<file path="src/rtl/led_pkg.sv">
// Shared definitions for the LED burst scheduler and the existing blinker:
// scheduler state encoding, default tick lengths and the index-width helper.
package led_pkg;

  typedef enum logic [1:0] {
    IDLE = 2'd0,
    ON   = 2'd1,
    OFF  = 2'd2,
    GAP  = 2'd3
  } led_sched_state_t;

  localparam int DEF_ON_TICKS  = 4;
  localparam int DEF_OFF_TICKS = 4;
  localparam int DEF_GAP_TICKS = 12;

  // Width of an index into n items; never narrower than one bit.
  function automatic int idx_w(input int n);
    if (n <= 1) begin
      return 1;
    end else begin
      return $clog2(n);
    end
  endfunction

endpackage

</file>
<file path="src/rtl/led_phase_timer.sv">
// Loadable down-counter for the scheduler's phase lengths. A load takes
// priority; otherwise the count decrements and then holds at zero.
// While the count is zero, expire is high.
module led_phase_timer #(
  parameter int TIMER_W = 16
) (
  input  logic               clk,
  input  logic               rst,
  input  logic               load,
  input  logic [TIMER_W-1:0] load_val,
  output logic [TIMER_W-1:0] count,
  output logic               expire
);

  logic [TIMER_W-1:0] cnt_q, cnt_d;

  // Next count: load, decrement, or hold at zero.
  always_comb begin
    cnt_d = cnt_q;
    if (load) begin
      cnt_d = load_val;
    end else if (cnt_q != '0) begin
      cnt_d = cnt_q - TIMER_W'(1);
    end else begin
      cnt_d = cnt_q;
    end
  end

  // Count register with synchronous reset.
  always_ff @(posedge clk) begin
    if (rst) begin
      cnt_q <= '0;
    end else begin
      cnt_q <= cnt_d;
    end
  end

  assign count  = cnt_q;
  assign expire = (cnt_q == '0);

endmodule

</file>
<file path="src/rtl/led_burst_sched.sv">
// Shares one status LED among NUM_REQ requesters. A winner is picked in
// IDLE. Its blink code is then played as N on/off pulses, followed by a gap
// and a one-cycle done pulse.
// Optional feature: define LED_BURST_SCHED_RR_EN for round-robin arbitration.
// Without it, arbitration is fixed priority (lowest index wins) and no
// pointer register exists.
module led_burst_sched
  import led_pkg::*;
#(
  parameter int NUM_REQ   = 4,
  parameter int CNT_W     = 4,
  parameter int TIMER_W   = 16,
  parameter int ON_TICKS  = DEF_ON_TICKS,
  parameter int OFF_TICKS = DEF_OFF_TICKS,
  parameter int GAP_TICKS = DEF_GAP_TICKS
) (
  input  logic                           clk,
  input  logic                           rst,
  input  logic [NUM_REQ-1:0]             req,
  input  logic [NUM_REQ*CNT_W-1:0]       req_cnt,
  output logic                           led,
  output logic                           busy,
  output logic [idx_w(NUM_REQ)-1:0]      grant_idx,
  output logic [NUM_REQ-1:0]             done
);

  localparam int IDX_W = idx_w(NUM_REQ);
  // Timer loads terminal count minus one so each phase lasts exactly *_TICKS.
  localparam logic [TIMER_W-1:0] ON_LOAD  = TIMER_W'(ON_TICKS - 1);
  localparam logic [TIMER_W-1:0] OFF_LOAD = TIMER_W'(OFF_TICKS - 1);
  localparam logic [TIMER_W-1:0] GAP_LOAD = TIMER_W'(GAP_TICKS - 1);

  led_sched_state_t   state_q, state_d;
  logic               led_q, led_d;
  logic               busy_q, busy_d;
  logic [IDX_W-1:0]   grant_q, grant_d;
  logic [NUM_REQ-1:0] done_q, done_d;
  logic [CNT_W-1:0]   rem_q, rem_d;

  logic               win_found_s;
  logic [IDX_W-1:0]   win_idx_s;
  logic [CNT_W-1:0]   win_cnt_s;
  logic               tmr_load_s;
  logic [TIMER_W-1:0] tmr_val_s;
  logic [TIMER_W-1:0] tmr_cnt_s;
  logic [TIMER_W-1:0] tmr_next_s;
  logic               tmr_exp_s;

`ifdef LED_BURST_SCHED_RR_EN
  logic [IDX_W-1:0]   ptr_q, ptr_d;
`endif

  led_phase_timer #(
    .TIMER_W (TIMER_W)
  ) u_timer (
    .clk      (clk),
    .rst      (rst),
    .load     (tmr_load_s),
    .load_val (tmr_val_s),
    .count    (tmr_cnt_s),
    .expire   (tmr_exp_s)
  );

  // Arbitration: choose the winning requester among the current req bits.
  always_comb begin
    win_found_s = 1'b0;
    win_idx_s   = '0;
`ifdef LED_BURST_SCHED_RR_EN
    // Round-robin: the search starts at the pointer and wraps around.
    for (int k = 0; k < NUM_REQ; k++) begin
      if (!win_found_s && req[(int'(ptr_q) + k) % NUM_REQ]) begin
        win_found_s = 1'b1;
        win_idx_s   = IDX_W'((int'(ptr_q) + k) % NUM_REQ);
      end else begin
        win_found_s = win_found_s;
      end
    end
`else
    // Fixed priority: scan from high to low so the lowest index wins.
    for (int i = NUM_REQ - 1; i >= 0; i--) begin
      if (req[i]) begin
        win_found_s = 1'b1;
        win_idx_s   = IDX_W'(i);
      end else begin
        win_found_s = win_found_s;
      end
    end
`endif
    win_cnt_s = req_cnt[int'(win_idx_s)*CNT_W +: CNT_W];
  end

  // Next-state logic: phase sequencing, timer loads and output values.
  always_comb begin
    state_d    = state_q;
    rem_d      = rem_q;
    grant_d    = grant_q;
    tmr_load_s = 1'b0;
    tmr_val_s  = '0;
    done_d     = '0;
`ifdef LED_BURST_SCHED_RR_EN
    ptr_d      = ptr_q;
`endif
    case (state_q)
      IDLE: begin
        if (win_found_s) begin
          grant_d    = win_idx_s;
          rem_d      = win_cnt_s;
          tmr_load_s = 1'b1;
`ifdef LED_BURST_SCHED_RR_EN
          if (int'(win_idx_s) == NUM_REQ - 1) begin
            ptr_d = '0;
          end else begin
            ptr_d = win_idx_s + IDX_W'(1);
          end
`endif
          if (win_cnt_s == '0) begin
            state_d   = GAP;
            tmr_val_s = GAP_LOAD;
          end else begin
            state_d   = ON;
            tmr_val_s = ON_LOAD;
          end
        end else begin
          state_d = IDLE;
        end
      end
      ON: begin
        if (tmr_exp_s) begin
          rem_d      = rem_q - CNT_W'(1);
          tmr_load_s = 1'b1;
          if (rem_q != CNT_W'(1)) begin
            state_d   = OFF;
            tmr_val_s = OFF_LOAD;
          end else begin
            state_d   = GAP;
            tmr_val_s = GAP_LOAD;
          end
        end else begin
          state_d = ON;
        end
      end
      OFF: begin
        if (tmr_exp_s) begin
          state_d    = ON;
          tmr_load_s = 1'b1;
          tmr_val_s  = ON_LOAD;
        end else begin
          state_d = OFF;
        end
      end
      GAP: begin
        if (tmr_exp_s) begin
          state_d = IDLE;
        end else begin
          state_d = GAP;
        end
      end
      default: begin
        state_d = IDLE;
      end
    endcase

    // Timer value in the coming cycle. done is registered, so it is raised
    // one edge early: when the next cycle is GAP with the timer at zero.
    if (tmr_load_s) begin
      tmr_next_s = tmr_val_s;
    end else if (tmr_cnt_s != '0) begin
      tmr_next_s = tmr_cnt_s - TIMER_W'(1);
    end else begin
      tmr_next_s = tmr_cnt_s;
    end
    if ((state_d == GAP) && (tmr_next_s == '0)) begin
      done_d[grant_d] = 1'b1;
    end else begin
      done_d = '0;
    end

    led_d  = (state_d == ON);
    busy_d = (state_d != IDLE);
  end

  // State and registered outputs; reset aborts any code in flight.
  always_ff @(posedge clk) begin
    if (rst) begin
      state_q <= IDLE;
      led_q   <= 1'b0;
      busy_q  <= 1'b0;
      grant_q <= '0;
      done_q  <= '0;
      rem_q   <= '0;
`ifdef LED_BURST_SCHED_RR_EN
      ptr_q   <= '0;
`endif
    end else begin
      state_q <= state_d;
      led_q   <= led_d;
      busy_q  <= busy_d;
      grant_q <= grant_d;
      done_q  <= done_d;
      rem_q   <= rem_d;
`ifdef LED_BURST_SCHED_RR_EN
      ptr_q   <= ptr_d;
`endif
    end
  end

  assign led       = led_q;
  assign busy      = busy_q;
  assign grant_idx = grant_q;
  assign done      = done_q;

endmodule

</file>
<file path="config.mk">
export PLATFORM = asap7
export DESIGN_NAME = led_burst_sched
export DESIGN_NICKNAME = d
export VERILOG_FILES = /design/src/rtl/led_pkg.sv /design/src/rtl/led_phase_timer.sv /design/src/rtl/led_burst_sched.sv
export SDC_FILE = /design/constraint.sdc
export NUM_CORES = 1
export LEC_CHECK = 0
export ABC_AREA = 1
export BUFFER_PORTS_ARGS = -buffer_cell BUFx4_ASAP7_75t_R
export CAP_MARGIN = 20
export CORE_ASPECT_RATIO = 0.9
export CORE_MARGIN = 1.2
export CORE_UTILIZATION = 40
export CORNER = TC
export DETAILED_ROUTE_END_ITERATION = 8
export HOLD_SLACK_MARGIN = 15.0
export SLEW_MARGIN = 20
export SYNTH_ARGS = -nofsm -noshare
export SYNTH_HDL_FRONTEND = slang
export SYNTH_SLANG_ARGS = --single-unit
</file>
<file path="constraint.sdc">
# times in ps, capacitances in fF
create_clock -name clk -period 456 [get_ports clk]
set_input_delay 91.2 -clock clk [delete_from_list [all_inputs] [get_ports clk]]
set_output_delay 91.2 -clock clk [all_outputs]
set_load 3 [all_outputs]
</file>
Yosys cells after proc, flatten, opt, wreduce, memory -nomap -nowiden. Index checks and enable logic that the tools add are counted.

Logic and storage cells: 66. Bits of input ports: 22. Register bits: 30.

Add/sub/neg operators: 2. Multiplexer cells: 33. Shifts and indexed selects: 1. $lt $le $gt $ge: 2. Bitwise operators: 1. Equal/unequal tests: 8. Reductions and logical operators: 12.

Operator list (count): $logic_not 16->1 (2); $mux 16 (2); $mux 2 (12); $mux 4 (6); $reduce_bool 16->1 (1); $shiftx 16x5->4 (1); $sub 16x1->16 const B (1); $pmux 4 s3 (1); $mux 1 (8); $pmux 2 s4 (1); $pmux 4 s2 (1); $eq 2x2->1 const B (3); $eq 2x1->1 const B (2); $logic_not 4->1 (1); $ne 2x2->1 const B (2); $ne 4x1->1 const B (1); $reduce_bool 2->1 (2); $reduce_or 2->1 (2); $sub 4x1->4 const B (1); $lt 2x3->1 const B (1); $reduce_and 3->1 (1); $demux 1 s2 (1); $ge 2x1->1 const B (1); $logic_and 1x1->1 (2); 3 further kinds (3).

Logic depth before layout (Yosys ltp). Gate-level depths: netlist of run 1.

Depth after elaboration: 14. Gate-level depth with buffers: 13. Gate-level depth less buffers: 12.

By module. Synthesis of run 1 repeated with hierarchy kept, for this count alone.

Cell total of the unflattened synthesis: 326. Area total of the unflattened synthesis: 36.319 um^2.

Modules (own cells, without submodules): led_burst_sched (times used 1, area each 18.356 um^2, sequential area each 4.082 um^2, cells an instance 173); led_phase_timer (times used 1, area each 17.963 um^2, sequential area each 4.666 um^2, cells an instance 153).

Worst setup path before layout of run 1. OpenSTA, ideal clock, no wires.

Path type: reg2reg. Start: register u_timer.cnt_q[0] (netlist: u_timer.count[0]). End: register done_q[0] (netlist: done[0]). Setup time: 6.9 ps. Arrival time: 348.5 ps. Path slack: 100.6 ps. Stages on the path, launching flop included: 13. Clock period less this slack: 355.4 ps. Cells stage by stage: DFFHQNx1 NAND2x2 NOR2x2 NAND2x2 NOR2x2 AOI21x1 NAND2x1 NOR2x1 NOR2x1 NAND2x1 NOR3x1 NAND3x2 NOR2x1.

Cells in the longest elaborated chain, start to end: 8. Elaborated cells between the ends (all ways): 19.

RTL lines: from (decl) (line led_phase_timer.sv:15) `logic [TIMER_W-1:0] cnt_q, cnt_d;`; from (signal assigned) (line led_phase_timer.sv:34) `cnt_q <= cnt_d;`; parallel branches: the longest is 5 deep, another holds $sub 16x1->16; $logic_and 1x1->1 * (line led_burst_sched.sv:172) `if ((state_d == GAP) && (tmr_next_s == '0)) begin`; $not 1->1 (no line) *; $reduce_or 2->1 (no line) *; to (signal assigned) (line led_burst_sched.sv:199) `done_q <= done_d;`; to (decl) (line led_burst_sched.sv:37) `logic [NUM_REQ-1:0] done_q, done_d;`.

Every way passes the cells marked *. A chain may end at the register's enable or synchronous reset.

Worst setup path in the final report of run 1.
Start: register u_timer.cnt_q[0] (netlist: u_timer.count[0]). End: register done_q[3] (netlist: done[3]).

Same word-level chain as after synthesis.

==> results of run 1 <==
-- registers in the layout, indices dropped and copies added, names as in the netlist --
register,count
u_timer.count,16
led,1
grant_idx,2
state_q,2
busy,1
done,4
rem_q,4
-- worst max-delay path, delay by kind of cell, from the launching register on --
| family | cells | cell delay [ps] |
|---|---|---|
| DFF | 1 | 74 |
| and+or+nand+nor | 11 | 259 |
| AOI/OAI and AO/OA | 1 | 46 |
-- how the worst max path moves through the flow --
stage               slack (ps)  endpoint  cells after the start             start
floorplan                  101   done[0]                     12  u_timer.count[0]
global placement            71   done[0]                     13            req[2]
detailed placement          66   done[2]                     13            req[2]
CTS                         68   done[3]                     12  u_timer.count[0]
global route                49   done[3]                     12  u_timer.count[0]
finish                      65   done[3]                     12  u_timer.count[0]
-- cell families after synthesis --
logic type             count (synthesis)  share of synthesized area, %
flip-flops                            30                          30.2
AO/OA/AOI/OAI                         60                          22.6
XOR/XNOR                               5                          2.77
AND/OR/NAND/NOR                      112                          37.1
buffers and inverters                 46                          7.35
-- report_power, final --
part	total (W)	switching (W)	internal, W
clock	0.0000405	0.0000253	0.0000152
combinational	0.000430	0.000265	0.000165
sequential	0.000151	0.0000268	0.000125
total	0.000622	0.000317	0.000305
-- cells in the final DEF (no fill, tap or decap), types with 2 or more instances in the layout --
cell and count:
INVx1 42, DFFHQNx1 30, OAI21x1 15, AND3x1 9
AOI21x1 17, XOR2x2 2, AO21x1 18, OAI22x1 2
BUFx2 5, AND4x2 2, NAND3x1 3, OA21x2 4
NAND2x2 2, BUFx4 29, NAND2x1 38, XNOR2x2 3
AND2x2 16, NOR3x1 3, AO32x1 2, NOR2x2 2
BUFx3 4, NOR2x1 34
-- routing by layer --
metal	track usage (%)	up-vias	routed length, um
M6	0	0	0
M3	8.35	79	200
M4	2.34	21	51
M7	0	-	0
M2	16.0	1056	258
M1	-	874	-
M5	1.88	0	19
-- cell usage after synthesis --
master / instances / share of area (%)
AND3x1: 9 / 2.7
NAND3x2: 1 / 1.0
INVx1: 42 / 6.3
AOI21x1: 17 / 6.8
OAI21x1: 15 / 6.0
NAND3x1: 3 / 1.7
AO21x1: 18 / 5.4
NAND2x2: 2 / 1.0
DFFHQNx1: 30 / 30
INVx2: 1 / 0.20
XOR2x2: 2 / 1.1
XNOR2x2: 3 / 1.7
NOR2x1: 34 / 10
NOR3x1: 3 / 1.7
AOI211x1: 1 / 0.60
AO32x1: 2 / 0.81
BUFx2: 2 / 0.50
OR3x1: 1 / 0.30
OA21x2: 4 / 1.4
AND4x2: 2 / 0.81
NOR2x2: 2 / 1.0
NAND2x1: 38 / 11
OA211x2: 1 / 0.40
BUFx3: 1 / 0.30
OAI22x1: 2 / 1.0
AND2x2: 16 / 4.8
AND4x1: 1 / 0.35
-- through the flow --
step | cell area, um^2 | instances
after floorplan | 29.0 | 253
after CTS | 34.2 | 347
final | 34.2 | 347
after global placement | 33.7 | 341
after detailed placement | 33.7 | 341
after global routing | 34.2 | 347
-- layout make-up --
type,count,area [um^2]
Clock buffer,6,0.481
Fill cell,362,35.6
Inverter,43,1.90
Multi-Input combinational cell,177,18.1
Sequential cell,30,8.75
Tap cell,58,1.69
Timing Repair Buffer,33,3.31
==> impl_metrics.csv, run 1 <==
group,metric,value,unit
cells_and_area,antennaDiodeCount,0,
die,io_pins,30,
cells_and_area,fin_util,49.0,%
critical_path,r2r_start,"u_timer.count[0]",
timing,final-max-slew-violation-count,0,
detailed_routing,dr.pass1.iters,5,
clock_network,worstSkewPairLatency,50,ps
die,core,69.8,um^2
timing,hold_violations,0,
detailed_routing,drc,0,
timing,setup_ws,64.6,ps
critical_path,r2r-end,"done[3]",
clock_network,ctsRootBufferMaster,"BUFx2",
timing,period_needed,391,ps
placed_design,numPortBuffers,29,
yosys,synthDistinctLibCells,27,
detailed_routing,wire_per_inst,1.52,um
timing,relSlewSlack,76.0,%
critical_path,cp_cell_sequence,"NAND2x2 -> NOR2x2 -> NAND2x2 -> NOR2x2 -> AOI21x1 -> NAND2x1 -> NAND2x1 -> NOR2x1 -> NAND2x1 -> NOR3x1 -> NAND3x2 -> NOR2x1",
clock_network,post-cts-setup-buffers,0,
yosys,syn_nets,275,
timing,rsz0062_at_grt,"no",
grt,grt_overflow_total,0,
detailed_routing,vias_per_cell,5.85,
pwr,vdd_drop_max,3320,uV
critical_path,start_kind,"flip-flop",
critical_path,path_class,"flip-flop to flip-flop",
timing,min_period_over_period,85.8,%
pwr,p_leak,27.4,nW
die,num_rows,29,
yosys,syn_inst,253,
critical_path,cp_data_required_time,500,ps
detailed_routing,vias,2030,
clock_network,htree_levels,2,
run_status,status,"finished, final reports clean",
critical_path,cp_slowest_cell,"DFFHQNx1",
placed_design,place_congestion,0.560,
die,initial_utilization,41.5,%
pwr,power_density,18200,nW/um^2
min_path,worst_hold_path.endpoint,"u_timer.count[0]",
detailed_routing,drt_iter0_markers,20,
yosys,avgSynthCellArea,0.114,um^2
pwr,finalPower,0.000622,W
yosys,synth-seq-area-share,30.2,%
clock_network,clk_pin_slew,29,ps
yosys,synth_warnings,1,
critical_path,arrival,435,ps
critical_path,cp_max_fo,8,
cells_and_area,layout.nets,312,
timing,tightest_slew,76.8,ps
die,die_w,11.4,um
clock_network,cts_buffer_depth,2,
clock_network,hold_buffers,0,
die,die_area,119,um^2
detailed_routing,drt-total-wl,529,um
yosys,syn_area,29.0,um^2
placed_design,dp_hpwl,425,um
cells_and_area,area_delta_synth_final,18.1,%
timing,timing.hold.ws,66.1,ps
timing,tns,0,ps
timing,skew,5.12,ps
grt,grt_pass1_wl,874,um
timing,finalSetupViolations,0,
detailed_routing,ant_nets,0,
clock_network,cts_tree,"built",
clock_network,numCtsBuffers,5,
min_path,hold_depth,2,
grt,grt_max_degree,17,
run,cap_violations,0,
min_path,min-delay-start,"rst",
clock_network,cts.repair.resized,0,
critical_path,cp-end-kind,"flip-flop",
grt,grt_pass1_vias,1887,
clock_network,cts.sinks,30,
cells_and_area,layout-drive-gt1-share,25.3,%
die,die_h,10.5,um
critical_path,max_stage_delay,74,ps
timing,fmax,2.55,GHz
critical_path,reg2regPathDepth,12,
yosys,synth-seq-cells,30,
min_path,hold_path.class,"input pin to flip-flop",
critical_path,rrSetupSlack,65,ps
grt,grt.total_usage,5.76,%
placed_design,pre_cts_slack,66.1,ps
critical_path,worst_path_most_repeated_cell,"NAND2x1",
No activity file was read; power rests on OpenSTA's default activity.
==> run 2, diff against run 1 <==
--- a/config.mk
+++ b/config.mk
@@ -10,11 +10,13 @@
 export CAP_MARGIN = 20
 export CORE_ASPECT_RATIO = 0.9
 export CORE_MARGIN = 1.2
-export CORE_UTILIZATION = 40
+export CORE_UTILIZATION = 35
 export CORNER = TC
 export DETAILED_ROUTE_END_ITERATION = 8
 export HOLD_SLACK_MARGIN = 15.0
 export SLEW_MARGIN = 20
 export SYNTH_ARGS = -nofsm -noshare
 export SYNTH_HDL_FRONTEND = slang
+export SYNTH_HIERARCHICAL = 1
+export SYNTH_MINIMUM_KEEP_SIZE = 0
 export SYNTH_SLANG_ARGS = --single-unit
==> impl_metrics.csv, run 2 <==
group,metric,value,unit
cells_and_area,largest_register_ffs,16,
timing,fmax,2.34,GHz
clock_network,cts.repair.resized,0,
critical_path,r2r_start,"u_timer/count[3]",
timing,skew,2.79,ps
clock_network,cts.sinks,30,
pwr,finalPower,0.000348,W
grt,grt_overflow_total,0,
clock_network,cts_tree,"built",
timing,min_period_over_period,93.8,%
yosys,synth_compound_area_share,22.4,%
critical_path,start_kind,"flip-flop",
detailed_routing,drt-total-wl,618,um
yosys,yosysTopAreaCell,"DFFHQNx1",
yosys,yosys-top-cells-area,"DFFHQNx1 (24%), NAND2x1 (12%), NOR2x1 (10%)",
cells_and_area,layout.nets,391,
detailed_routing,drt_iter0_markers,34,
die,initial_utilization,35.9,%
critical_path,cp_max_fo,8,
clock_network,hold_buffers,0,
timing,setup_ws,28.1,ps
detailed_routing,ant_nets,0,
detailed_routing,vias,2501,
cells_and_area,final_common_cell,"NAND2x1",
timing,final-max-slew-violation-count,0,
cells_and_area,filler_cell_count,519,
min_path,hold_depth,2,
pwr,p_leak,31.5,nW
run,cap_violations,0,
critical_path,cp_data_required_time,499,ps
yosys,synth_warnings,33,
min_path,hold_path.class,"flip-flop to flip-flop",
die,io_pins,30,
yosys,synth_adder_area_share,0,%
clock_network,ctsRootBufferMaster,"BUFx4",
clock_network,numCtsBuffers,5,
pwr,power_density,8250,nW/um^2
grt,grt_pass1_wl,1050,um
grt,grt_pass1_vias,2447,
die,die_h,12.1,um
yosys,synthDistinctLibCells,32,
clock_network,htree_levels,2,
yosys,synth-seq-cells,30,
placed_design,pre_cts_slack,27.2,ps
die,core,101,um^2
critical_path,cp-end-kind,"flip-flop",
timing,tightest_slew,84.7,ps
cells_and_area,finalNonFillerCells,440,
detailed_routing,dr.pass1.iters,4,
critical_path,path_class,"flip-flop to flip-flop",
run_status,status,"finished, final reports clean",
placed_design,dp_hpwl,504,um
timing,relSlewSlack,73.5,%
yosys,synth.top_cell.area_share,24.1,%
critical_path,critPathLaunch,"u_timer/count[3]",
grt,grt.total_usage,4.90,%
yosys,syn_inst,326,
grt,grt_max_degree,29,
yosys,syn_area,36.3,um^2
yosys,synth-xor-area-share,1.32,%
placed_design,numPortBuffers,29,
yosys,ys.flop_type,"DFFHQNx1",
critical_path,arrival,470,ps
clock_network,cts_buffer_depth,2,
cells_and_area,layout_common_cells,"NAND2x1 (51), INVx1 (50), NOR2x1 (42)",
pwr,vdd_drop_max,2770,uV
timing,tns,0,ps
cells_and_area,layout-drive-gt1-share,24.6,%
timing,period_needed,428,ps
timing,rsz0062_at_grt,"no",
yosys,synth-seq-area-share,24.1,%
timing,finalSetupViolations,0,
detailed_routing,wire_per_inst,1.40,um
yosys,synth_most_common_cell,"NAND2x1",
clock_network,post-cts-setup-buffers,0,
yosys,synth_commonest_cells,"NAND2x1 (51), INVx1 (50), NOR2x1 (42)",
clock_network,worstSkewPairLatency,54,ps
yosys,async_reset_ff_share,0,%
timing,hold_violations,0,
yosys,avgSynthCellArea,0.111,um^2
clock_network,clk_pin_slew,20,ps
critical_path,reg2regPathDepth,14,
cells_and_area,area_delta_synth_final,16.1,%
die,die_w,13.1,um
detailed_routing,drc,0,
die,num_rows,35,
timing,timing.hold.ws,73.0,ps
placed_design,dp.cells,432,
cells_and_area,antennaDiodeCount,0,
min_path,min-delay-start,"rem_q[3]",
die,die_area,158,um^2
yosys,synth_comb_area_leader,"simple AND/OR/NAND/NOR gates",
detailed_routing,vias_per_cell,5.68,
yosys,yosys.area_share.simple,43.4,%
placed_design,place_congestion,0.563,
-- run 2: cell count changes in the layout (fill, tap and decap cells not counted), moves of 5 or more --
cell / change
OAI21x1: +11
BUFx4: +5
INVx1: +8
NOR3x1: +7
TIELOx1: +13
NOR2x1: +8
NAND2x1: +13
-- run 2: routing by layer --
layer	up-vias	GRT usage, %	routed length (um)
M7	-	0	0
M6	0	0	0
M5	0	2.06	28
M4	29	1.28	36
M3	75	9.01	281
M2	1292	11.6	272
M1	1105	-	-
-- run 2: area by class of cell --
cell class	count	area [um^2]	share of cell area, %
repair buffers	31	3.19	7.58
tie cells	13	0.569	1.35
clock buffers	7	0.656	1.56
well taps	70	2.04	4.84
inverters	55	2.49	5.91
multi-input cells	233	24.4	57.8
clock inverters	1	0.0729	0.173
flip-flops and latches	30	8.75	20.8
-- run 2: final timing paths --
path                      end  slack (ps)
min                  rem_q[3]          73
min reg2reg          rem_q[3]          73
max          u_timer/count[2]          28
max reg2reg  u_timer/count[2]          28
-- run 2: worst max-delay path, cell delays in order, from the launching register on --
cell      delay (ps)
DFFHQNx1          74
NAND2x1           17
NOR2x1            18
NAND2x2           20
NOR2x1            16
NAND2x1           14
OR4x1             37
INVx1             22
AND2x2            29
NAND2x1            9
AND3x1            19
INVx1             15
INVx1             35
NAND3x2           49
AND3x2            38
-- run 2: through the flow --
step	area, um^2	util [%]
3_5_place_dp	41.4	41.0
5_1_grt	42.2	41.7
4_1_cts	42.2	41.7
3_3_place_gp	41.4	41.0
6_report	42.2	41.7
2_1_floorplan	36.8	-
-- run 2: where the power goes --
part,switching (W),internal (W)
Sequential,0.0000159,0.0000969
Combinational,0.000110,0.0000727
Clock,0.0000274,0.0000249
-- run 2: cell families after synthesis --
kind of cell           count (synthesis)
flip-flops                            30
AO/OA/AOI/OAI                         71
XOR/XNOR                               3
other                                  1
buffers and inverters                 62
AND/OR/NAND/NOR                      159
